The PDK used here is ASAP7 with modified .lib files: the timing, capacitance and power values were changed, while the .lef, .gds and wire RC files are unchanged. All results below are for the modified .lib, and differ from what the original PDK gives.

<file path="src/rtl/nested_loop_pkg.sv">
// nested_loop_pkg: shared types and helpers for the nested loop index sequencer.
// Holds the sequencer state encoding, the default index width and the
// last-index compare used by each bounded counter.
package nested_loop_pkg;

   localparam int IDX_W_DEF = 8;

   typedef enum logic [1:0] {
      ST_IDLE = 2'b00,
      ST_RUN  = 2'b01,
      ST_DONE = 2'b10
   } state_e;

   // True when idx is the final value for bound lim, i.e. idx == lim-1 taken
   // modulo 2^w. Only meaningful for lim >= 1 (a zero bound never enters RUN).
   // The subtraction is done at w bits so the largest bound 2^w-1 compares
   // against 2^w-2 with no carry out of the index width.
   function automatic logic idx_is_last(input logic [31:0] idx,
                                        input logic [31:0] lim,
                                        input int unsigned w);
      logic [31:0] mask;
      mask = (32'd1 << w) - 32'd1;
      return ((idx & mask) == ((lim - 32'd1) & mask));
   endfunction

endpackage

</file>
<file path="src/rtl/loop_idx_ctr.sv">
// loop_idx_ctr: one bounded up-counter for a loop level of nested_loop_seq.
// Latency: idx_o updates on the clock edge after load_i/en_i; last_o/wrap_o are combinational.
// Backpressure: none of its own; the parent gates en_i with the output handshake.
// Ports:
//   clk, rst_n   clock, async active-low reset
//   load_i       clear index to 0 and latch lim_i as the bound (wins over en_i)
//   lim_i        bound to latch
//   en_i         advance one step
//   sat_i        on the last value, hold instead of wrapping back to 0
//   idx_o        current index
//   last_o       idx_o == latched bound - 1
//   wrap_o       en_i on the last value (a full pass of this level completed)
module loop_idx_ctr
   import nested_loop_pkg::*;
#(
   parameter int W = IDX_W_DEF
) (
   input  logic         clk,
   input  logic         rst_n,
   input  logic         load_i,
   input  logic [W-1:0] lim_i,
   input  logic         en_i,
   input  logic         sat_i,
   output logic [W-1:0] idx_o,
   output logic         last_o,
   output logic         wrap_o
);

   logic [W-1:0] idx_q, idx_d;
   logic [W-1:0] lim_q, lim_d;

   assign last_o = idx_is_last(32'(idx_q), 32'(lim_q), W);
   assign wrap_o = en_i & last_o;
   assign idx_o  = idx_q;

   always_comb begin
      idx_d = idx_q;
      lim_d = lim_q;
      if (load_i) begin
         idx_d = '0;
         lim_d = lim_i;
      end else if (en_i) begin
         if (last_o) begin
            idx_d = sat_i ? idx_q : '0;
         end else begin
            idx_d = idx_q + W'(1);
         end
      end
   end

   always_ff @(posedge clk or negedge rst_n) begin
      if (!rst_n) begin
         idx_q <= '0;
         lim_q <= '0;
      end else begin
         idx_q <= idx_d;
         lim_q <= lim_d;
      end
   end

endmodule

</file>
<file path="src/rtl/nested_loop_seq.sv">
// nested_loop_seq: two-level loop index sequencer, emits (i,j) pairs with j innermost.
// Latency: first pair valid 1 cycle after an accepted start; one pair per cycle when idx_ready=1.
// Backpressure: idx_i/idx_j/iter_count hold while idx_valid=1 and idx_ready=0.
// Ports:
//   clk, rst               clock, async active-low reset
//   start                  begin a sequence (accepted only in IDLE or DONE)
//   outer_lim, inner_lim   loop bounds, latched on accepted start
//   idx_i, idx_j           current outer/inner index
//   idx_valid, idx_ready   output stream handshake
//   busy                   sequence running
//   finish                 level, sequence complete until next accepted start
//   iter_count             pairs accepted in the current or last sequence
// Optional build macro LOOP_ABORT_EN adds input abort and output aborted.
module nested_loop_seq
   import nested_loop_pkg::*;
#(
   parameter int IDX_W = IDX_W_DEF,
   parameter int CNT_W = 2 * IDX_W
) (
   input  logic             clk,
   input  logic             rst,
   input  logic             start,
   input  logic [IDX_W-1:0] outer_lim,
   input  logic [IDX_W-1:0] inner_lim,
   output logic [IDX_W-1:0] idx_i,
   output logic [IDX_W-1:0] idx_j,
   output logic             idx_valid,
   input  logic             idx_ready,
`ifdef LOOP_ABORT_EN
   input  logic             abort,
   output logic             aborted,
`endif
   output logic             busy,
   output logic             finish,
   output logic [CNT_W-1:0] iter_count
);

   state_e           state_q, state_d;
   logic [CNT_W-1:0] iter_count_q, iter_count_d;

   logic start_acc;
   logic zero_lim;
   logic hs;
   logic abort_req;
   logic in_last, in_wrap;
   logic out_last, out_wrap;

   assign start_acc = start & (state_q != ST_RUN);
   assign zero_lim  = (outer_lim == '0) | (inner_lim == '0);
   assign hs        = (state_q == ST_RUN) & idx_ready;

`ifdef LOOP_ABORT_EN
   logic aborted_q, aborted_d;
   assign abort_req = abort & (state_q == ST_RUN);
   assign aborted   = aborted_q;
`else
   assign abort_req = 1'b0;
`endif

   // Inner level advances on every handshake. It saturates on the final pair
   // (outer also on its last value) so the indices keep their last values in DONE.
   loop_idx_ctr #(.W(IDX_W)) u_inner (
      .clk    (clk),
      .rst_n  (rst),
      .load_i (start_acc),
      .lim_i  (inner_lim),
      .en_i   (hs),
      .sat_i  (out_last),
      .idx_o  (idx_j),
      .last_o (in_last),
      .wrap_o (in_wrap)
   );

   // Outer level steps when the inner level completes a pass. Its wrap is
   // exactly the handshake of the final pair, so it never needs to roll over.
   loop_idx_ctr #(.W(IDX_W)) u_outer (
      .clk    (clk),
      .rst_n  (rst),
      .load_i (start_acc),
      .lim_i  (outer_lim),
      .en_i   (in_wrap),
      .sat_i  (1'b1),
      .idx_o  (idx_i),
      .last_o (out_last),
      .wrap_o (out_wrap)
   );

   always_comb begin
      state_d      = state_q;
      iter_count_d = iter_count_q;
      case (state_q)
         ST_IDLE, ST_DONE: begin
            if (start_acc) begin
               iter_count_d = '0;
               state_d      = zero_lim ? ST_DONE : ST_RUN;
            end
         end
         ST_RUN: begin
            if (hs) begin
               iter_count_d = iter_count_q + CNT_W'(1);
            end
            // A handshake in the same cycle as abort is still counted above.
            if (out_wrap || abort_req) begin
               state_d = ST_DONE;
            end
         end
         default: begin
            state_d = ST_IDLE;
         end
      endcase
   end

`ifdef LOOP_ABORT_EN
   always_comb begin
      aborted_d = aborted_q;
      if (start_acc) begin
         aborted_d = 1'b0;
      end else if (abort_req) begin
         aborted_d = 1'b1;
      end
   end

   always_ff @(posedge clk or negedge rst) begin
      if (!rst) begin
         aborted_q <= 1'b0;
      end else begin
         aborted_q <= aborted_d;
      end
   end
`endif

   always_ff @(posedge clk or negedge rst) begin
      if (!rst) begin
         state_q      <= ST_IDLE;
         iter_count_q <= '0;
      end else begin
         state_q      <= state_d;
         iter_count_q <= iter_count_d;
      end
   end

   assign idx_valid  = (state_q == ST_RUN);
   assign busy       = (state_q == ST_RUN);
   assign finish     = (state_q == ST_DONE);
   assign iter_count = iter_count_q;

endmodule
</file>
<file path="config.mk">
export PLATFORM = asap7
export DESIGN_NAME = nested_loop_seq
export DESIGN_NICKNAME = d
export VERILOG_FILES = /design/src/rtl/nested_loop_pkg.sv /design/src/rtl/loop_idx_ctr.sv /design/src/rtl/nested_loop_seq.sv
export SDC_FILE = /design/constraint.sdc
export NUM_CORES = 1
export LEC_CHECK = 0
export BC_NLDM_LIB_FILES = /design/modified/asap7sc7p5t_AO_RVT_FF_nldm_211120.lib /design/modified/asap7sc7p5t_INVBUF_RVT_FF_nldm_220122.lib /design/modified/asap7sc7p5t_OA_RVT_FF_nldm_211120.lib /design/modified/asap7sc7p5t_SIMPLE_RVT_FF_nldm_211120.lib /design/modified/asap7sc7p5t_SEQ_RVT_FF_nldm_220123.lib
export BUFFER_PORTS_ARGS = -buffer_cell BUFx2_ASAP7_75t_R
export CAP_MARGIN = 0
export CORE_MARGIN = 1.2
export CORE_UTILIZATION = 45
export CORNER = BC
export DETAILED_ROUTE_END_ITERATION = 12
export PLACE_DENSITY = 0.75
export SLEW_MARGIN = 40
export SYNTH_ARGS = -nofsm -noshare
export SYNTH_HDL_FRONTEND = slang
export SYNTH_SLANG_ARGS = --single-unit
</file>
<file path="constraint.sdc">
# times in ps, capacitances in fF
create_clock -name clk -period 420 [get_ports clk]
set_clock_uncertainty 15 [all_clocks]
set_input_delay 21 -clock clk [delete_from_list [all_inputs] [get_ports clk]]
set_output_delay 21 -clock clk [all_outputs]
set_load 5 [all_outputs]
</file>
<file path="asap7_excerpts/config.mk">
# Some lines of asap7/config.mk
# A value set with ?= is a default, which the design's own settings replace.
export DONT_USE_CELLS          = *x1p*_ASAP7* *xp*_ASAP7*
export DONT_USE_CELLS          += SDF* ICG*
export IO_PLACER_H             ?= M4
export IO_PLACER_V             ?= M5
export MIN_ROUTING_LAYER       ?= M2
export MIN_CLK_ROUTING_LAYER   ?= M4
export MAX_ROUTING_LAYER       ?= M7
</file>
<file path="asap7_excerpts/tech.lef">
# Some lines of asap7/lef/asap7_tech_1x_201209.lef
LAYER M2
  TYPE ROUTING ;
  DIRECTION HORIZONTAL ;
  WIDTH 0.018 ;
  PITCH 0.045 0.036 ;
END M2
LAYER M3
  TYPE ROUTING ;
  DIRECTION VERTICAL ;
  PITCH 0.036 ;
  WIDTH 0.018 ;
END M3
LAYER M4
  TYPE ROUTING ;
  DIRECTION HORIZONTAL ;
  PITCH 0.048 ;
  WIDTH 0.024 ;
END M4
LAYER M5
  TYPE ROUTING ;
  DIRECTION VERTICAL ;
  PITCH 0.048 ;
  WIDTH 0.024 ;
END M5
LAYER M6
  TYPE ROUTING ;
  DIRECTION HORIZONTAL ;
  PITCH 0.064 ;
  WIDTH 0.032 ;
END M6
LAYER M7
  TYPE ROUTING ;
  DIRECTION VERTICAL ;
  PITCH 0.064 ;
  WIDTH 0.032 ;
  TYPE ROUTING ;
  DIRECTION VERTICAL ;
END M7
# Some lines of asap7/lef/asap7sc7p5t_28_R_1x_220121a.lef
SITE asap7sc7p5t
  CLASS CORE ;
  SIZE 0.054 BY 0.270 ;
END asap7sc7p5t
</file>
<file path="asap7_excerpts/setRC.tcl">
# Some lines of asap7/setRC.tcl
# Resistance in kohm and capacitance in fF, per um of wire. Final timing uses extracted values instead.
set_layer_rc -layer M2 -resistance 4.62311E-02 -capacitance 1.84542E-01
set_layer_rc -layer M3 -resistance 3.63251E-02 -capacitance 1.53955E-01
set_layer_rc -layer M4 -resistance 2.03083E-02 -capacitance 1.89434E-01
set_layer_rc -layer M5 -resistance 1.93005E-02 -capacitance 1.71593E-01
set_layer_rc -layer M6 -resistance 1.18619E-02 -capacitance 1.76146E-01
set_layer_rc -layer M7 -resistance 1.25311E-02 -capacitance 1.47030E-01
set_wire_rc -signal -resistance 3.23151E-02 -capacitance 1.73323E-01
set_wire_rc -clock -resistance 5.13971E-02 -capacitance 1.44549E-01
</file>
<file path="asap7_excerpts/modified/cells.lib">
/* Modified .lib (not the original ASAP7 values) */
/* Excerpt of the modified library that the flow read. It holds, for a selection of cell families,
   the type with the most total area after synthesis of run 1. Some cells of the worst setup path
   after synthesis of run 1 are included. Some of that path's arcs have their delay table, with only
   the index points near the path's slews and loads. Of an arc's conditions, only those that set its
   delay on the path are kept. Further tables are examples, with their first few index points only.
   All files have the units and conditions of the first. Other cells, attributes and tables are
   omitted. */
/* /design/modified/asap7sc7p5t_AO_RVT_FF_nldm_211120.lib (modified) */
library (asap7sc7p5t_AO_RVT_FF_nldm_211120) {
  delay_model : table_lookup;
  capacitive_load_unit (1,ff);
  leakage_power_unit : "1pW";
  time_unit : "1ps";
  voltage_unit : "1V";
  nom_voltage : 0.77;
  lu_table_template (delay_template_7x7_x1) {
    variable_1 : input_net_transition;
    variable_2 : total_output_net_capacitance;
  }
  power_lut_template (power_template_7x7_x1) {
    variable_1 : input_transition_time;
    variable_2 : total_output_net_capacitance;
  }
  cell (AO21x1_ASAP7_75t_R) {
    area : 0.08748;
    leakage_power () {
      value : 98.4181;
    }
    pin (Y) {
      direction : output;
      function : "(A1 * A2) + (B)";
      max_capacitance : 46.08;
      internal_power () {
        related_pin : "B";
        when : "(!A1 * !A2)";
        rise_power (power_template_7x7_x1) {
          index_1 ("5, 10");
          index_2 ("0.72, 1.44");
          values ( \
            "0.144493, 0.151291", \
            "0.137555, 0.143149" \
          );
        }
      }
    }
    pin (A1) {
      direction : input;
      capacitance : 0.582808;
      rise_capacitance : 0.582808;
      fall_capacitance : 0.574901;
    }
    pin (A2) {
      direction : input;
      capacitance : 0.596123;
      rise_capacitance : 0.596123;
      fall_capacitance : 0.595961;
    }
    pin (B) {
      direction : input;
      capacitance : 0.596395;
      rise_capacitance : 0.589209;
      fall_capacitance : 0.596395;
    }
  }
  cell (AO221x1_ASAP7_75t_R) {
    area : 0.1458;
    pin (Y) {
      direction : output;
      function : "(A1 * A2) + (B1 * B2) + (C)";
      max_capacitance : 46.08;
      timing () {
        related_pin : "B1";
        timing_sense : positive_unate;
        timing_type : combinational;
        when : "(A1 * !A2 * B2 * !C)";
        cell_fall (delay_template_7x7_x1) {
          index_1 ("5, 10");
          index_2 ("1.44, 2.88, 5.76");
          values ( \
            "21.2837, 25.491, 32.782", \
            "22.5007, 26.7021, 34.0103" \
          );
        }
      }
    }
    pin (A1) {
      direction : input;
      capacitance : 0.492934;
      rise_capacitance : 0.485867;
      fall_capacitance : 0.492934;
    }
    pin (A2) {
      direction : input;
      capacitance : 0.460799;
      rise_capacitance : 0.458126;
      fall_capacitance : 0.460799;
    }
    pin (B1) {
      direction : input;
      capacitance : 0.536209;
      rise_capacitance : 0.536196;
      fall_capacitance : 0.536209;
    }
    pin (B2) {
      direction : input;
      capacitance : 0.505331;
      rise_capacitance : 0.505331;
      fall_capacitance : 0.50056;
    }
    pin (C) {
      direction : input;
      capacitance : 0.502347;
      rise_capacitance : 0.495087;
      fall_capacitance : 0.502347;
    }
  }
  cell (AO22x2_ASAP7_75t_R) {
    area : 0.1458;
    pin (Y) {
      direction : output;
      function : "(A1 * A2) + (B1 * B2)";
      max_capacitance : 92.16;
      timing () {
        related_pin : "B2";
        timing_sense : positive_unate;
        timing_type : combinational;
        when : "(!A1 * A2 * B1)";
        cell_rise (delay_template_7x7_x1) {
          index_1 ("10, 20, 40");
          index_2 ("1.44, 2.88, 5.76, 11.52");
          values ( \
            "17.1433, 19.8281, 24.238, 32.1905", \
            "19.8522, 22.4566, 26.8899, 34.8513", \
            "23.7741, 26.4455, 30.974, 39.0528" \
          );
        }
      }
    }
    pin (A1) {
      direction : input;
      capacitance : 0.538342;
      rise_capacitance : 0.538342;
      fall_capacitance : 0.538006;
    }
    pin (A2) {
      direction : input;
      capacitance : 0.585096;
      rise_capacitance : 0.578106;
      fall_capacitance : 0.585096;
    }
    pin (B1) {
      direction : input;
      capacitance : 0.572818;
      rise_capacitance : 0.572818;
      fall_capacitance : 0.565727;
    }
    pin (B2) {
      direction : input;
      capacitance : 0.60984;
      rise_capacitance : 0.60984;
      fall_capacitance : 0.609806;
    }
  }
  cell (AO32x2_ASAP7_75t_R) {
    area : 0.13122;
    pin (Y) {
      direction : output;
      function : "(A1 * A2 * A3) + (B1 * B2)";
      max_capacitance : 92.16;
      timing () {
        related_pin : "B1";
        timing_sense : positive_unate;
        timing_type : combinational;
        when : "(A1 * A2 * !A3 * B2)";
        cell_rise (delay_template_7x7_x1) {
          index_1 ("10, 20");
          index_2 ("1.44, 2.88, 5.76");
          values ( \
            "22.2161, 25.305, 30.2667", \
            "25.0929, 28.1532, 33.1491" \
          );
        }
      }
    }
    pin (A1) {
      direction : input;
      capacitance : 0.528207;
      rise_capacitance : 0.523875;
      fall_capacitance : 0.528207;
    }
    pin (A2) {
      direction : input;
      capacitance : 0.441371;
      rise_capacitance : 0.441371;
      fall_capacitance : 0.43853;
    }
    pin (A3) {
      direction : input;
      capacitance : 0.486182;
      rise_capacitance : 0.486182;
      fall_capacitance : 0.482779;
    }
    pin (B1) {
      direction : input;
      capacitance : 0.458117;
      rise_capacitance : 0.458117;
      fall_capacitance : 0.457969;
    }
    pin (B2) {
      direction : input;
      capacitance : 0.417013;
      rise_capacitance : 0.417013;
      fall_capacitance : 0.412527;
    }
  }
  cell (AOI211x1_ASAP7_75t_R) {
    area : 0.17496;
    pin (Y) {
      direction : output;
      function : "(!A1 * !B * !C) + (!A2 * !B * !C)";
      max_capacitance : 46.08;
      timing () {
        related_pin : "B";
        timing_sense : negative_unate;
        timing_type : combinational;
        when : "(!A1 * A2 * !C)";
        cell_rise (delay_template_7x7_x1) {
          index_1 ("5, 10, 20");
          index_2 ("2.88, 5.76");
          values ( \
            "17.464, 28.25", \
            "18.6325, 29.4363", \
            "20.9513, 31.7974" \
          );
        }
      }
    }
    pin (A1) {
      direction : input;
      capacitance : 0.860824;
      rise_capacitance : 0.852674;
      fall_capacitance : 0.860824;
    }
    pin (A2) {
      direction : input;
      capacitance : 0.93718;
      rise_capacitance : 0.922316;
      fall_capacitance : 0.93718;
    }
    pin (B) {
      direction : input;
      capacitance : 0.916569;
      rise_capacitance : 0.901236;
      fall_capacitance : 0.916569;
    }
    pin (C) {
      direction : input;
      capacitance : 0.996099;
      rise_capacitance : 0.996099;
      fall_capacitance : 0.994548;
    }
  }
}
/* /design/modified/asap7sc7p5t_INVBUF_RVT_FF_nldm_220122.lib (modified) */
library (asap7sc7p5t_INVBUF_RVT_FF_nldm_211120) {
  lu_table_template (delay_template_7x7_x1) {
    variable_1 : input_net_transition;
    variable_2 : total_output_net_capacitance;
  }
  cell (BUFx2_ASAP7_75t_R) {
    area : 0.0729;
    leakage_power () {
      value : 66.9735;
    }
    pin (Y) {
      direction : output;
      function : "A";
      max_capacitance : 92.16;
      timing () {
        related_pin : "A";
        timing_sense : positive_unate;
        timing_type : combinational;
        cell_rise (delay_template_7x7_x1) {
          index_1 ("5, 10, 20");
          index_2 ("1.44, 2.88, 5.76");
          values ( \
            "10.3947, 12.2681, 15.59", \
            "11.6438, 13.5123, 16.8363", \
            "13.8572, 15.7142, 19.0297" \
          );
        }
      }
    }
    pin (A) {
      direction : input;
      capacitance : 0.490486;
      rise_capacitance : 0.490486;
      fall_capacitance : 0.4902;
    }
  }
  cell (INVx1_ASAP7_75t_R) {
    area : 0.04374;
    leakage_power () {
      value : 30.3331;
    }
    pin (Y) {
      direction : output;
      function : "!A";
      max_capacitance : 46.08;
      timing () {
        related_pin : "A";
        timing_sense : negative_unate;
        timing_type : combinational;
        cell_rise (delay_template_7x7_x1) {
          index_1 ("5, 10, 20");
          index_2 ("0.72, 1.44, 2.88");
          values ( \
            "3.50068, 4.83177, 7.43825", \
            "4.49689, 5.96524, 8.55998", \
            "5.90671, 7.85713, 10.9305" \
          );
        }
      }
    }
    pin (A) {
      direction : input;
      capacitance : 0.690553;
      rise_capacitance : 0.690515;
      fall_capacitance : 0.690553;
    }
  }
}
/* /design/modified/asap7sc7p5t_OA_RVT_FF_nldm_211120.lib (modified) */
library (asap7sc7p5t_OA_RVT_FF_nldm_211120) {
  lu_table_template (delay_template_7x7_x1) {
    variable_1 : input_net_transition;
    variable_2 : total_output_net_capacitance;
  }
  cell (OAI21x1_ASAP7_75t_R) {
    area : 0.11664;
    leakage_power () {
      value : 56.7763;
    }
    pin (Y) {
      direction : output;
      function : "(!A1 * !A2) + (!B)";
      max_capacitance : 46.08;
      timing () {
        related_pin : "A1";
        timing_sense : negative_unate;
        timing_type : combinational;
        cell_rise (delay_template_7x7_x1) {
          index_1 ("5, 10, 20");
          index_2 ("0.72, 1.44");
          values ( \
            "5.03191, 6.29643", \
            "6.02548, 7.27016", \
            "7.68365, 9.22317" \
          );
        }
      }
    }
    pin (A1) {
      direction : input;
      capacitance : 1.05333;
      rise_capacitance : 1.05333;
      fall_capacitance : 1.04118;
    }
    pin (A2) {
      direction : input;
      capacitance : 0.917082;
      rise_capacitance : 0.915968;
      fall_capacitance : 0.917082;
    }
    pin (B) {
      direction : input;
      capacitance : 1.17206;
      rise_capacitance : 1.17153;
      fall_capacitance : 1.17206;
    }
  }
}
/* /design/modified/asap7sc7p5t_SIMPLE_RVT_FF_nldm_211120.lib (modified) */
library (asap7sc7p5t_SIMPLE_RVT_FF_nldm_250407) {
  lu_table_template (delay_template_7x7) {
    variable_1 : input_net_transition;
    variable_2 : total_output_net_capacitance;
  }
  power_lut_template (power_template_7x7) {
    variable_1 : input_transition_time;
    variable_2 : total_output_net_capacitance;
  }
  cell (AND3x1_ASAP7_75t_R) {
    area : 0.08748;
    cell_leakage_power : 39.3342;
    leakage_power () {
      value : 39.3342;
    }
    pin (Y) {
      direction : output;
      function : "(A * B * C)";
      max_capacitance : 46.08;
      timing () {
        related_pin : "A";
        timing_sense : positive_unate;
        timing_type : combinational;
        cell_rise (delay_template_7x7) {
          index_1 ("5, 10, 20");
          index_2 ("0.72, 1.44");
          values ( \
            "10.262, 11.9299", \
            "11.0801, 12.7387", \
            "12.7018, 14.3691" \
          );
        }
      }
      internal_power () {
        related_pin : "C";
        rise_power (power_template_7x7) {
          index_1 ("5, 10, 20");
          index_2 ("0.72, 1.44, 2.88");
          values ( \
            "0.543187, 0.557939, 0.575739", \
            "0.52717, 0.541763, 0.559619", \
            "0.51231, 0.521856, 0.537762" \
          );
        }
      }
    }
    pin (A) {
      direction : input;
      capacitance : 0.509591;
      rise_capacitance : 0.508889;
      fall_capacitance : 0.509591;
    }
    pin (B) {
      direction : input;
      capacitance : 0.477709;
      rise_capacitance : 0.477709;
      fall_capacitance : 0.468995;
    }
    pin (C) {
      direction : input;
      capacitance : 0.503425;
      rise_capacitance : 0.503425;
      fall_capacitance : 0.494113;
    }
  }
  cell (MAJx2_ASAP7_75t_R) {
    area : 0.13122;
    cell_leakage_power : 111.202;
    leakage_power () {
      value : 111.202;
    }
    pin (Y) {
      direction : output;
      function : "(A * B) + (A * C) + (B * C)";
      max_capacitance : 92.16;
      timing () {
        related_pin : "A";
        timing_sense : positive_unate;
        timing_type : combinational;
        cell_rise (delay_template_7x7) {
          index_1 ("5, 10, 20");
          index_2 ("1.44, 2.88, 5.76");
          values ( \
            "9.21019, 10.6351, 13.0728", \
            "10.0107, 11.4334, 13.8651", \
            "11.5941, 13.0126, 15.4387" \
          );
        }
      }
    }
    pin (A) {
      direction : input;
      capacitance : 0.534672;
      rise_capacitance : 0.534672;
      fall_capacitance : 0.534424;
    }
    pin (B) {
      direction : input;
      capacitance : 1.01307;
      rise_capacitance : 1.00412;
      fall_capacitance : 1.01307;
    }
    pin (C) {
      direction : input;
      capacitance : 0.872419;
      rise_capacitance : 0.870353;
      fall_capacitance : 0.872419;
    }
  }
  cell (NAND2x1_ASAP7_75t_R) {
    area : 0.08748;
    cell_leakage_power : 48.195;
    leakage_power () {
      value : 48.195;
    }
    pin (Y) {
      direction : output;
      function : "(!A) + (!B)";
      max_capacitance : 46.08;
      timing () {
        related_pin : "A";
        timing_sense : negative_unate;
        timing_type : combinational;
        cell_rise (delay_template_7x7) {
          index_1 ("5, 10");
          index_2 ("0.72, 1.44");
          values ( \
            "6.9019, 8.68391", \
            "8.36064, 10.1533" \
          );
        }
      }
    }
    pin (A) {
      direction : input;
      capacitance : 0.884764;
      rise_capacitance : 0.884764;
      fall_capacitance : 0.857154;
    }
    pin (B) {
      direction : input;
      capacitance : 0.886051;
      rise_capacitance : 0.884731;
      fall_capacitance : 0.886051;
    }
  }
  cell (NOR2x1_ASAP7_75t_R) {
    area : 0.08748;
    cell_leakage_power : 55.5062;
    leakage_power () {
      value : 55.5062;
    }
    pin (Y) {
      direction : output;
      function : "(!A * !B)";
      max_capacitance : 46.08;
      timing () {
        related_pin : "A";
        timing_sense : negative_unate;
        timing_type : combinational;
        cell_rise (delay_template_7x7) {
          index_1 ("5, 10, 20");
          index_2 ("0.72, 1.44");
          values ( \
            "3.77544, 4.82658", \
            "4.45359, 5.53828", \
            "5.32726, 6.62052" \
          );
        }
      }
    }
    pin (A) {
      direction : input;
      capacitance : 0.784397;
      rise_capacitance : 0.75798;
      fall_capacitance : 0.784397;
    }
    pin (B) {
      direction : input;
      capacitance : 0.795017;
      rise_capacitance : 0.795017;
      fall_capacitance : 0.793606;
    }
  }
  cell (OR3x1_ASAP7_75t_R) {
    area : 0.08748;
    cell_leakage_power : 56.7892;
    leakage_power () {
      value : 56.7892;
    }
    pin (Y) {
      direction : output;
      function : "(A) + (B) + (C)";
      max_capacitance : 46.08;
      timing () {
        related_pin : "C";
        timing_sense : positive_unate;
        timing_type : combinational;
        cell_fall (delay_template_7x7) {
          index_1 ("10, 20");
          index_2 ("0.72, 1.44, 2.88");
          values ( \
            "14.8554, 16.703, 19.7689", \
            "16.0813, 17.9204, 20.9878" \
          );
        }
      }
    }
    pin (A) {
      direction : input;
      capacitance : 0.68638;
      rise_capacitance : 0.68638;
      fall_capacitance : 0.68509;
    }
    pin (B) {
      direction : input;
      capacitance : 0.643846;
      rise_capacitance : 0.631533;
      fall_capacitance : 0.643846;
    }
    pin (C) {
      direction : input;
      capacitance : 0.678581;
      rise_capacitance : 0.664821;
      fall_capacitance : 0.678581;
    }
  }
  cell (TIEHIx1_ASAP7_75t_R) {
    area : 0.04374;
    cell_leakage_power : 0.942682;
    leakage_power () {
      value : 0.942682;
    }
    pin (H) {
      direction : output;
      function : "1";
    }
  }
  cell (XNOR2x1_ASAP7_75t_R) {
    area : 0.17496;
    pin (Y) {
      direction : output;
      function : "(A * B) + (!A * !B)";
      max_capacitance : 46.08;
      timing () {
        related_pin : "A";
        timing_sense : positive_unate;
        timing_type : combinational;
        when : "B";
        cell_fall (delay_template_7x7) {
          index_1 ("20, 40, 80");
          index_2 ("0.72, 1.44, 2.88, 5.76");
          values ( \
            "13.2491, 14.5284, 16.8689, 21.3282", \
            "16.258, 17.5689, 19.9486, 24.4228", \
            "20.3651, 21.7503, 24.206, 28.7883" \
          );
        }
      }
    }
    pin (A) {
      direction : input;
      capacitance : 1.27773;
      rise_capacitance : 1.2438;
      fall_capacitance : 1.27773;
    }
    pin (B) {
      direction : input;
      capacitance : 1.29142;
      rise_capacitance : 1.28056;
      fall_capacitance : 1.29142;
    }
  }
  cell (XNOR2x2_ASAP7_75t_R) {
    area : 0.16038;
    cell_leakage_power : 174.432;
    leakage_power () {
      value : 174.432;
    }
    pin (Y) {
      direction : output;
      function : "(A * B) + (!A * !B)";
      max_capacitance : 92.16;
    }
    pin (A) {
      direction : input;
      capacitance : 0.822502;
      rise_capacitance : 0.817631;
      fall_capacitance : 0.822502;
    }
    pin (B) {
      direction : input;
      capacitance : 0.770898;
      rise_capacitance : 0.770898;
      fall_capacitance : 0.697845;
    }
  }
}
/* /design/modified/asap7sc7p5t_SEQ_RVT_FF_nldm_220123.lib (modified) */
library (asap7sc7p5t_SEQ_RVT_FF_nldm_220123) {
  lu_table_template (delay_template_7x7) {
    variable_1 : input_net_transition;
    variable_2 : total_output_net_capacitance;
  }
  power_lut_template (passive_power_template_7x1) {
    variable_1 : input_transition_time;
  }
  cell (DFFASRHQNx1_ASAP7_75t_R) {
    area : 0.37908;
    leakage_power () {
      value : 207.831;
    }
    pin (QN) {
      direction : output;
      function : "IQN";
      max_capacitance : 46.08;
      timing () {
        related_pin : "CLK";
        timing_sense : non_unate;
        timing_type : rising_edge;
        cell_fall (delay_template_7x7) {
          index_1 ("5, 10");
          index_2 ("1.44, 2.88, 5.76");
          values ( \
            "25.882, 29.9242, 36.0895", \
            "26.8659, 30.9085, 37.0719" \
          );
        }
      }
    }
    pin (CLK) {
      direction : input;
      capacitance : 0.513215;
      rise_capacitance : 0.513215;
      fall_capacitance : 0.513017;
      internal_power () {
        when : "(!D * !RESETN * !SETN * !QN)";
        rise_power (passive_power_template_7x1) {
          index_1 ("5, 10, 20");
          values ( \
            "0.431505, 0.425261, 0.419214" \
          );
        }
      }
    }
    pin (D) {
      direction : input;
      capacitance : 0.635898;
      rise_capacitance : 0.635898;
      fall_capacitance : 0.632921;
    }
    pin (RESETN) {
      direction : input;
      capacitance : 0.818967;
      rise_capacitance : 0.818967;
      fall_capacitance : 0.816309;
    }
    pin (SETN) {
      direction : input;
      capacitance : 1.18775;
      rise_capacitance : 1.18535;
      fall_capacitance : 1.18775;
    }
    ff (IQN,IQNN) {
      clear : "!SETN";
      clocked_on : "CLK";
      next_state : "!D";
      preset : "!RESETN";
    }
  }
}
</file>
The following results are with the modified .lib, not the original.
# --- Cells and area after synthesis of run 1, for the excerpt's cell types ---
synth_cells_by_type:
  columns: ["lib_cell", "count", "area_um2"]
  rows:
  - ["DFFASRHQNx1", 50, 18.954]
  - ["AO21x1", 31, 2.712]
  - ["AND3x1", 25, 2.187]
  - ["XNOR2x2", 12, 1.925]
  - ["INVx1", 41, 1.793]
  - ["NOR2x1", 18, 1.575]
  - ["OR3x1", 16, 1.400]
  - ["NAND2x1", 14, 1.225]
  - ["OAI21x1", 8, 0.933]
  - ["BUFx2", 12, 0.875]
  - ["AOI211x1", 4, 0.700]
  - ["XNOR2x1", 2, 0.350]
  - ["AO221x1", 1, 0.146]
  - ["AO22x2", 1, 0.146]
  - ["AO32x2", 1, 0.131]
  - ["MAJx2", 1, 0.131]
  - ["TIEHIx1", 1, 0.044]
  - ["other types (19)", 90, 10.775]
  - ["all cells", 328, 46.000]

# --- Worst setup path after synthesis of run 1, arc by arc ---
# OpenSTA, ideal clock, no wires.
synth_launch:
  kind: "reg2reg"
  launch_clk_at_ps: 0.0
synth_arcs:
  columns: ["lib_cell", "pins", "edge_in_out", "input_slew_ps", "fanout", "output_load_fF", "cell_delay_ps"]
  rows:
  - ["DFFASRHQNx1", "CLK->QN", "rise->fall", 0.0, 6, 4.79, 33.0]
  - ["XNOR2x1", "A->Y", "fall->fall", 23.0, 2, 1.73, 15.5]
  - ["OR3x1", "C->Y", "fall->fall", 11.2, 1, 0.54, 14.5]
  - ["AO221x1", "B1->Y", "fall->fall", 5.5, 2, 1.77, 22.4]
  - ["AOI211x1", "B->Y", "fall->rise", 13.7, 6, 3.30, 21.1]
  - ["AO22x2", "B2->Y", "rise->rise", 35.1, 8, 4.63, 28.2]
  - ["AO32x2", "B1->Y", "rise->rise", 18.5, 1, 0.64, 23.0]
synth_path_end:
  arrival_ps: 157.6
  t_required_ps: 395.5
  setup_slack_ps: 237.9

The following results are with the modified .lib, not the original.
==> flow_metrics.py, run 1 <==
metrics = {
    "timing": {
        "unrepaired_setup_endpoints_after_global_routing": "false",
        "slew_violations": 0,
        "achievable-frequency_mhz": 4995,
        "totalNegativeSetupSlack_ps": 0,
        "worst_slack_ps": 219.8,
        "finalSetupViolations": 0,
        "final_hold_vios": 0,
        "fin_crit_sh_pct": 47.67,
        "period_minus_slack_ps": 200.2,
        "hold_slack_ps": 1.174,
        "timing.max_slew.rel_slack_pct": 54.41,
        "worst-slew-pin-transition_ps": 145.9,
    },
    "worst_setup_path": {
        "reg2reg_slack_ps": 220,
        "slowest_delay_ps": 39,
        "worstSetupEndpointType": "flip-flop",
        "slowest_stage": "DFFASRHQNx1",
        "critical-path-top-delay-family": "compound AO/OA/AOI/OAI gates",
        "worstReg2RegStart": "u_outer.lim_q[1]",
        "critical_path.cell_chain": "XNOR2x1 > OR3x1 > AO221x1 > AOI211x1 > AO22x2 > AO32x2",
        "timing.critical_path.to": "u_inner.idx_o[2]",
        "cp_data_arrival_time_ps": 210,
        "cp-start-kind": "flip-flop",
        "number_of_logic_stages_on_the_critical_path_including_buffering": 6,
        "reg2reg_to": "u_inner.idx_o[2]",
        "timing.setup.critical_path_class": "reg -> reg",
        "critPathRequiredTime_ps": 430,
        "critPathBufInv": 0,
        "crit_path_start": "u_outer.lim_q[1]",
        "worst-r2r-cell-count": 6,
        "worst-path-max-fanout": 8,
    },
    "detailed_routing": {
        "routed_wire_length_per_instance_um": 1.832,
        "m4_layer_wire_length_in_the_routed_design_um": 93,
        "final_routed_wirelength_across_all_metal_layers_um": 973,
        "wl_m2_um": 327,
        "detail-route-antenna-nets": 0,
        "drt_drc_violations_left": 0,
        "m3WireLength_um": 513,
        "detail_route.vias_per_cell": 6.800,
        "dr.pass1.iters": 3,
        "detailed_route_via_count": 3611,
        "detailedRoute.firstIterationViolations": 79,
    },
    "clocking": {
        "numCtsBuffers": 5,
        "clkTransAtPathRegs_ps": 29,
        "clk_root_buffer_cell": "BUFx2",
        "cts.sink_count": 50,
        "postCtsSetupRepairBufs": 0,
        "clk_latency_worst_skew_pair_ps": 34,
        "htree_num_levels": 2,
        "tritoncts_clock_tree": "done",
        "cts_buffer_depth": 2,
    },
    "die": {
        "overall_die_height_um": 12.51,
        "design.portCount": 55,
        "floorplan.initialDensity_pct": 47.12,
        "die_width_um": 12.51,
        "dieArea_um2": 156.5,
        "placement_rows": 36,
        "core_region_area_um2": 97.63,
    },
    "synth": {
        "yosysMostFrequentCell": "DFFASRHQNx1",
        "yosys-top-cells-area": "DFFASRHQNx1 41%, AO21x1 5.9%, AND3x1 4.8%",
        "post-synth-top-area-cell": "DFFASRHQNx1",
        "yosys_warnings": 1,
        "synthArstFlopShare_pct": 100.0,
        "synth.avg_cell_area_um2": 0.1402,
        "flip_flop_and_latch_count_after_synthesis": 50,
        "synth.top_cell.area_share_pct": 41.20,
        "synthesis.instances": 328,
        "synth.cells.most_frequent": "50 x DFFASRHQNx1, 41 x INVx1, 31 x AO21x1",
        "synth_sequential_area_ratio_pct": 41.20,
        "synth_area_um2": 46.00,
        "ys.flop_type": "DFFASRHQNx1",
        "cell_variety_after_synth": 36,
    },
    "place": {
        "detailed_place_hpwl_um": 703.6,
        "port_buffers": 54,
        "post-place-ws_ps": 225.4,
        "gpl.final_weighted_congestion": 0.5468,
    },
    "run": {
        "max_capacitance_violation_count": 0,
    },
    "pwr": {
        "cellLeakagePower_nw": 25.08,
        "logic_pwr_share_pct": 54.8,
        "swShare_pct": 36.47,
        "power.net_switching_mw": 0.3285,
        "power_density_nw_per_um2": 16020,
        "clockPowerShare_pct": 10.2,
        "worst_ir_drop_vdd_v": 0.005272,
        "p_seq_share_pct": 35.0,
        "intPower_mw": 0.5723,
        "finalPower_mw": 0.9009,
    },
    "layout": {
        "postLayoutCoreUtil_pct": 57.60,
        "finalNetCount": 478,
        "num_antenna_cells": 0,
        "area_delta_synth_final_pct": 22.25,
        "drive_gt1_share_pct": 34.42,
    },
    "global_route": {
        "vias_in_the_first_global_route": 3459,
        "grt_overflow_total": 0,
        "grtUsageTotal_pct": 7.713,
        "grt_start_max_net_pins": 51,
        "global_route_wire_length_before_repair_mm": 1.578,
    },
    "hold_path": {
        "min-delay-path-class": "in -> reg",
    },
    "status": {
        "run_status": "finished, final reports clean",
    },
}
what timing repair did:
item,CTS,global route
endpoints found under the hold margin,19,0
hold buffers,34,0
setup endpoints to repair,0,0
resized for setup,0,0
cell families (layout without fill, tap and decap cells):
logic type / count (synthesis) / count (layout) / synth area share [%]
compound gates: 76 / 76 / 19.46
xor+xnor: 20 / 20 / 7.036
fa+ha+maj: 1 / 1 / 0.2853
buf+inv: 56 / 138 / 6.307
flops: 50 / 50 / 41.20
other cells: 1 / 50 / 0.09509
simple gates: 124 / 124 / 25.61
registers in the layout, summed over array words and instances (netlist names):
name,flops
iter_count,16
state_q,2
u_inner.idx_o,8
u_inner.lim_q,8
u_outer.idx_o,8
u_outer.lim_q,8
metrics by stage:
step	instance area, µm²	instances
3_5_place_dp	53.13	489
4_1_cts	56.24	531
2_1_floorplan	48.14	377
5_1_grt	56.24	531
6_report	56.24	531
3_3_place_gp	53.13	489
metal layers:
| metal | share of wire [%] | GRT usage, % | vias to the layer above |
|---|---|---|---|
| M1 | - | - | 1348 |
| M2 | 34 | 16.23 | 1988 |
| M3 | 53 | 17.02 | 224 |
| M4 | 9.6 | 1.997 | 49 |
| M5 | 3.9 | 2.005 | 2 |
| M6 | 0 | 0 | 0 |
| M7 | 0 | 0 | - |
layout by cell type (no fill, tap or decap), drive strengths merged, types with 11 or more instances in the layout:
master,n
BUF,94
AND2,11
XNOR2,14
AND3,25
NOR2,18
DFFASRHQN,50
AO21,31
OR3,17
TIEHI,50
NAND2,14
INV,44
power by group through the flow:
| stage | clock (mW) | sequential, mW | combinational, mW |
|---|---|---|---|
| final | 0.0917 | 0.315 | 0.494 |
| after global routing | 0.0969 | 0.320 | 0.510 |
| after CTS | 0.0925 | 0.316 | 0.491 |
| after detailed placement | 0 | 0.322 | 0.481 |
| after global placement | 0 | 0.320 | 0.476 |
| after floorplan | 0 | 0.310 | 0.441 |
final cells by class:
| cell class | instances | area, µm² |
|---|---|---|
| clock inverters | 2 | 0.1458 |
| flip-flops and latches | 50 | 18.95 |
| tie cells | 50 | 2.187 |
| inverters | 42 | 1.852 |
| multi-input cells | 221 | 24.10 |
| clock buffers | 6 | 0.4811 |
| well taps | 72 | 2.100 |
| fillers | 524 | 41.39 |
| repair buffers | 88 | 6.415 |
tightest hold or removal path, delay by kind of cell:
family / cells / cell delay, ps
compound gates: 1 / 10
buf+inv: 3 / 28
worst min path at each step:
stage / startpoint / endpoint / slack (ps) / cells past startpoint
3_3_place_gp: iter_count[14] / iter_count[14] / 10 / 1
4_1_cts: outer_lim[6] / u_outer.lim_q[6] / 1 / 4
6_report: outer_lim[6] / u_outer.lim_q[6] / 1 / 4
5_1_grt: outer_lim[6] / u_outer.lim_q[6] / 0.7 / 4
3_5_place_dp: iter_count[14] / iter_count[14] / 11 / 1
2_1_floorplan: rst / iter_count[0] / -5 / 0
(Power assumes the default switching activity.)
==> inputs of run 2 (changes only) <==
- PLACE_DENSITY: 0.75 -> 0.78
- clock period: 420 -> 170 ps (I/O delays scaled with it)
The following results are with the modified .lib, not the original.
==> run 2 against run 1 <==
- the run now ends with negative setup slack unresolved
- sequential share of layout area shrank 3.2 points
- largest cell class unchanged
- core utilization grew 5.9 points
- routed wire length grew 5.0%
- largest power group unchanged
- register-to-register slack lost 220 ps
- total power grew to 2.8 times the previous value
==> flow_metrics.py, run 2 (synthesis results as in run 1) <==
metrics = {
    "status": {
        "run_status": "finished, violations left",
        "violated_checks": "negative setup slack",
    },
    "timing": {
        "slew_violations": 0,
        "totalNegativeSetupSlack_ps": -38.31,
        "worst_slack_ps": -5.067,
        "timing.max_slew.rel_slack_pct": 82.73,
        "finalSetupViolations": 14,
        "worst-slew-pin-transition_ps": 55.27,
        "achievable-frequency_mhz": 5712,
        "final_hold_vios": 0,
        "unrepaired_setup_endpoints_after_global_routing": "true",
        "fin_crit_sh_pct": 103.0,
        "period_minus_slack_ps": 175.1,
    },
    "detailed_routing": {
        "dr.pass1.iters": 3,
        "drt_drc_violations_left": 0,
        "m4_layer_wire_length_in_the_routed_design_um": 89,
        "detailed_route_via_count": 3843,
        "detail_route.vias_per_cell": 6.459,
        "wl_m2_um": 351,
        "m3WireLength_um": 542,
        "detail-route-antenna-nets": 0,
        "detailedRoute.firstIterationViolations": 128,
        "final_routed_wirelength_across_all_metal_layers_mm": 1.022,
        "routed_wire_length_per_instance_um": 1.718,
    },
    "layout": {
        "finalNetCount": 542,
        "layout.cells.most_common": "BUFx2",
        "area_delta_synth_final_pct": 34.86,
        "num_antenna_cells": 0,
        "filler_cell_count": 506,
        "postLayoutCoreUtil_pct": 63.55,
        "top_library_cells_by_usage_in_the_layout_fill_and_taps_aside": "119 x BUFx2, 50 x DFFASRHQNx1, 50 x TIEHIx1, 40 x INVx1, 36 x BUFx3",
        "multiInputGateArea_um2": 24.63,
        "largest_register_ff_count": 16,
        "final_cell_area_um2": 62.04,
        "regArea_um2": 18.95,
        "drive_gt1_share_pct": 43.79,
    },
    "global_route": {
        "global_route_wire_length_before_repair_mm": 1.665,
        "grtUsageTotal_pct": 8.134,
        "grt_overflow_total": 0,
        "grt_start_max_net_pins": 35,
        "vias_in_the_first_global_route": 3723,
    },
    "worst_setup_path": {
        "cp-start-kind": "flip-flop",
        "reg2reg_slack_ps": -5,
        "cp_data_arrival_time_ps": 190,
        "reg2reg_to": "state_q[0]",
        "worst-r2r-cell-count": 6,
        "timing.setup.critical_path_class": "reg -> reg",
        "worstReg2RegStart": "u_outer.lim_q[1]",
        "worst-path-max-fanout": 7,
        "worstSetupEndpointType": "flip-flop",
        "critPathRequiredTime_ps": 185,
    },
    "hold_path": {
        "min_delay_path_depth": 5,
        "whs_endpoint": "u_inner.lim_q[5]",
        "min-delay-path-class": "in -> reg",
        "worst_hold_startpoint": "inner_lim[5]",
    },
    "place": {
        "detailed_place_hpwl_um": 761.7,
        "post_dp_cell_area_um2": 56.98,
        "port_buffers": 54,
        "gpl.final_weighted_congestion": 0.5489,
    },
    "pwr": {
        "clockPowerShare_pct": 8.4,
        "p_seq_share_pct": 30.2,
        "logic_pwr_share_pct": 61.5,
        "worst_ir_drop_vdd_v": 0.01314,
        "intPower_mw": 1.623,
        "cellLeakagePower_nw": 29.57,
        "power.net_switching_mw": 0.8639,
        "swShare_pct": 34.74,
        "finalPower_mw": 2.487,
        "power_density_nw_per_um2": 40090,
    },
    "clocking": {
        "htree_num_levels": 2,
        "numCtsBuffers": 5,
        "cts.sink_count": 50,
        "clk_latency_worst_skew_pair_ps": 35,
        "tritoncts_clock_tree": "done",
        "clk_root_buffer_cell": "BUFx2",
        "clkTransAtPathRegs_ps": 30,
        "cts_buffer_depth": 2,
    },
    "die": {
        "core_region_area_um2": 97.63,
        "die_width_um": 12.51,
        "placement_rows": 36,
        "floorplan.initialDensity_pct": 47.12,
        "design.portCount": 55,
        "overall_die_height_um": 12.51,
        "dieArea_um2": 156.5,
    },
    "run": {
        "max_capacitance_violation_count": 0,
    },
}
## run 2: worst max-delay path, stage by stage, from the launching register on
cell and delay (ps):
DFFASRHQNx1 37, XNOR2x1 16, OR3x1 14, AO221x1 23
AO211x2 24, OR3x1 18, AO32x1 22
## run 2: worst max path at each step
stage	slack (ps)	from	end	cells past startpoint
2_1_floorplan	-8	u_outer.lim_q[1]	u_inner.idx_o[2]	6
3_3_place_gp	-0.3	u_outer.lim_q[1]	state_q[0]	6
3_5_place_dp	-1	u_outer.lim_q[1]	state_q[0]	6
4_1_cts	-3	u_outer.lim_q[1]	state_q[0]	6
5_1_grt	-8	u_outer.lim_q[1]	u_inner.idx_o[3]	7
6_report	-5	u_outer.lim_q[1]	state_q[0]	6
## run 2: area by class of cell
type                    instances  share of cell area [%]
well taps                      72                   3.384
clock buffers                   5                  0.5875
multi-input cells             221                   39.69
repair buffers                152                   18.94
flip-flops and latches         50                   30.55
inverters                      42                   3.008
tie cells                      50                   3.525
clock inverters                 3                  0.3055
## run 2: routing by layer
metal / track usage (%) / vias to the layer above / share of wire (%)
M7: 0 / - / 0
M6: 0 / 0 / 0
M5: 2.085 / 0 / 3.7
M4: 2.023 / 44 / 8.7
M3: 17.91 / 238 / 53
M2: 17.27 / 2086 / 34
M1: - / 1475 / -
## run 2: power groups by stage
stage,clock network (mW),logic [mW],registers [mW]
floorplan,0,1.12,0.767
global placement,0,1.38,0.762
detailed placement,0,1.39,0.765
CTS,0.209,1.52,0.750
global route,0.222,1.58,0.760
finish,0.208,1.53,0.750
## run 2: repair_timing
item                       in CTS  in global routing
hold endpoints to repair       86                  0
setup buffers                   1                  0
resized for setup               3                  0
setup endpoints to repair      15                 15
hold buffers                   60                  0
pin swaps                       8                  3
gates cloned                    0                  0
## run 2: per-stage QoR
step	std cells	hold WS, ps	setup slack, ps
6_report	595	0.7483	-5.067
5_1_grt	595	0.05898	-8.470
4_1_cts	595	0.4876	-3.304
3_5_place_dp	526	3.583	-1.356
3_3_place_gp	526	3.420	-0.3073
2_1_floorplan	377	-17.32	-7.735
==> inputs of run 3 (changes only) <==
- ABC_AREA: not set -> 1
- PLACE_DENSITY: 0.78 -> 0.77
The following results are with the modified .lib, not the original.
==> run 3 against run 2 <==
- synthesized cell count increased by 29%
- the run now ends clean
- design area increased by 7.6%
- critical path type unchanged
- sequential power increased by 2%
- flip-flop and latch count unchanged
- setup slack improved by 14 ps
- count of clock-buffer cells in the layout unchanged
- largest cell class unchanged
- non-clock buffer count decreased by 23
- combinational power decreased by 3%
- total power increased by 0.77%
- first-iteration DRC count decreased by 40%
==> flow_metrics.py, run 3 <==
metrics = {
    "status": {
        "run_status": "finished, final reports clean",
    },
    "timing": {
        "hold_slack_ps": 1.399,
        "slew_violations": 0,
        "finalSetupViolations": 0,
        "worst_slack_ps": 9.261,
        "fin_crit_sh_pct": 94.55,
        "unrepaired_setup_endpoints_after_global_routing": "false",
        "period_minus_slack_ps": 160.7,
        "achievable-frequency_mhz": 6221,
        "worst-slew-pin-transition_ps": 40.78,
        "final_hold_vios": 0,
        "totalNegativeSetupSlack_ps": 0,
        "timing.max_slew.rel_slack_pct": 87.26,
    },
    "pwr": {
        "worst_ir_drop_vdd_v": 0.01775,
        "power_density_nw_per_um2": 37540,
        "cellLeakagePower_nw": 31.20,
    },
    "worst_setup_path": {
        "timing.setup.critical_path_class": "reg -> reg",
        "critPathRequiredTime_ps": 183,
        "cp_data_arrival_time_ps": 174,
        "worstSetupEndpointType": "flip-flop",
        "reg2reg_slack_ps": 9,
        "cp-start-kind": "flip-flop",
        "worst-path-max-fanout": 10,
    },
    "synth": {
        "yosys_warnings": 1,
        "synth.top_cell.area_share_pct": 35.69,
        "cell_variety_after_synth": 29,
        "yosysMostFrequentCell": "NOR2x1",
        "ys.flop_type": "DFFASRHQNx1",
        "synthArstFlopShare_pct": 100.0,
        "post-synth-top-area-cell": "DFFASRHQNx1",
        "flip_flop_and_latch_count_after_synthesis": 50,
        "synth.cells.most_frequent": "121 x NOR2x1, 80 x INVx1, 50 x DFFASRHQNx1",
        "yosys-top-cells-area": "DFFASRHQNx1 36%, NOR2x1 20%, NOR3x1 8.8%",
        "synth_sequential_area_ratio_pct": 35.69,
        "synthesis.instances": 424,
        "synth_area_um2": 53.10,
        "synth.avg_cell_area_um2": 0.1252,
    },
    "die": {
        "core_region_area_um2": 113.7,
        "die_width_um": 13.26,
        "placement_rows": 39,
        "overall_die_height_um": 13.26,
        "floorplan.initialDensity_pct": 46.69,
        "dieArea_um2": 175.9,
        "design.portCount": 55,
    },
    "layout": {
        "finalNetCount": 619,
        "filler_cell_count": 580,
        "largest_register_ff_count": 16,
        "drive_gt1_share_pct": 31.17,
        "layout.cells.most_common": "BUFx2",
        "area_delta_synth_final_pct": 25.73,
        "top_library_cells_by_usage_in_the_layout_fill_and_taps_aside": "125 x BUFx2, 121 x NOR2x1, 80 x INVx1, 50 x DFFASRHQNx1, 50 x TIEHIx1",
        "postLayoutCoreUtil_pct": 58.71,
        "final_cell_area_um2": 66.76,
        "num_antenna_cells": 0,
    },
    "detailed_routing": {
        "dr.pass1.iters": 2,
        "detailedRoute.firstIterationViolations": 77,
        "detailed_route_via_count": 3902,
        "wl_m2_um": 375,
        "final_routed_wirelength_across_all_metal_layers_mm": 1.023,
        "m4_layer_wire_length_in_the_routed_design_um": 88,
        "m3WireLength_um": 524,
        "detail-route-antenna-nets": 0,
        "drt_drc_violations_left": 0,
        "detail_route.vias_per_cell": 5.755,
        "routed_wire_length_per_instance_um": 1.509,
    },
    "global_route": {
        "grt_start_max_net_pins": 32,
        "grt_overflow_total": 0,
        "global_route_wire_length_before_repair_mm": 1.724,
        "grtUsageTotal_pct": 7.291,
        "vias_in_the_first_global_route": 3846,
    },
    "clocking": {
        "ctsResizeCount": 0,
        "htree_num_levels": 2,
        "cts_hold_repair.buffers": 69,
        "postCtsSetupRepairBufs": 0,
        "cts.sink_count": 50,
        "clkTransAtPathRegs_ps": 19,
        "numCtsBuffers": 5,
        "cts_buffer_depth": 2,
        "clk_root_buffer_cell": "BUFx4",
        "tritoncts_clock_tree": "done",
        "clk_latency_worst_skew_pair_ps": 36,
    },
    "place": {
        "port_buffers": 54,
        "gpl.final_weighted_congestion": 0.5183,
        "post-place-ws_ps": 14.37,
        "detailed_place_hpwl_um": 772,
        "post_dp_cell_area_um2": 60.83,
    },
    "run": {
        "max_capacitance_violation_count": 0,
    },
    "hold_path": {
        "min-delay-path-class": "in -> reg",
    },
}
## run 3: cell count changes in the layout (fill, tap and decap cells not counted), sizes merged, moves of 7 or more
cell	before	now
NAND2	14	21
NOR2	18	130
AND3	25	11
INV	45	90
OR2	9	0
OR5	8	0
BUF	157	134
XNOR2	14	2
OAI21	8	17
OR3	17	0
AO21	31	22
NOR3	0	30
## run 3: worst paths after layout
kind,start,endpoint,depth (start not counted)
max,u_inner.lim_q[0],state_q[0],11
min,outer_lim[1],u_outer.lim_q[1],5
max reg2reg,u_inner.lim_q[0],state_q[0],11
min reg2reg,iter_count[13],iter_count[13],1
max in group asynchronous,rst,u_outer.idx_o[5],7
min in group asynchronous,rst,u_outer.lim_q[3],6
## run 3: cell type report
| class | instances | area [µm²] | area share [%] |
|---|---|---|---|
| flip-flops and latches | 50 | 18.95 | 28.39 |
| well taps | 78 | 2.274 | 3.407 |
| repair buffers | 129 | 9.579 | 14.35 |
| multi-input cells | 276 | 29.10 | 43.59 |
| inverters | 87 | 3.907 | 5.853 |
| tie cells | 50 | 2.187 | 3.276 |
| clock buffers | 5 | 0.5103 | 0.7644 |
| clock inverters | 3 | 0.2479 | 0.3713 |
## run 3: cell families (layout without fill, tap and decap cells)
logic type	after synthesis	in the layout	share of synthesized area, %
buffers and inverters	97	224	9.418
xor gates and xnor gates	11	11	3.350
AOI/OAI and AO/OA	53	53	10.54
and+or+nand+nor	212	212	40.91
other	1	50	0.08237
DFF	50	50	35.69
## run 3: power breakdown
| part | switching [mW] | leakage (nW) | internal, mW |
|---|---|---|---|
| combinational | 0.719 | 24.9 | 0.757 |
| sequential | 0.125 | 5.80 | 0.641 |
| clock | 0.159 | 0.460 | 0.105 |
| total | 1.00 | 31.2 | 1.50 |
## run 3: worst max-delay path, stage by stage, from the launching register on
cell and delay (ps):
DFFASRHQNx1 36, NAND2x2 17, NOR2x2 6, NOR2x1 4
NOR2x1 4, AND2x2 9, OAI21x1 7, NOR3x2 8
NAND2x2 19, NOR2x1 9, OAI22x1 6, BUFx2 11
## run 3: metal layers
layer / GRT usage (%) / vias up / part of all wire (%)
M7: 0 / - / 0
M6: 0 / 0 / 0
M5: 2.041 / 0 / 3.4
M4: 2.140 / 39 / 8.6
M3: 15.77 / 196 / 51
M2: 15.40 / 2083 / 37
M1: - / 1584 / -
## run 3: through the flow
step                      instances  power (mW)
after floorplan                 473       1.946
after global placement          599       2.078
after detailed placement        599       2.100
after CTS                       676       2.511
after global routing            678       2.593
final                           678       2.506
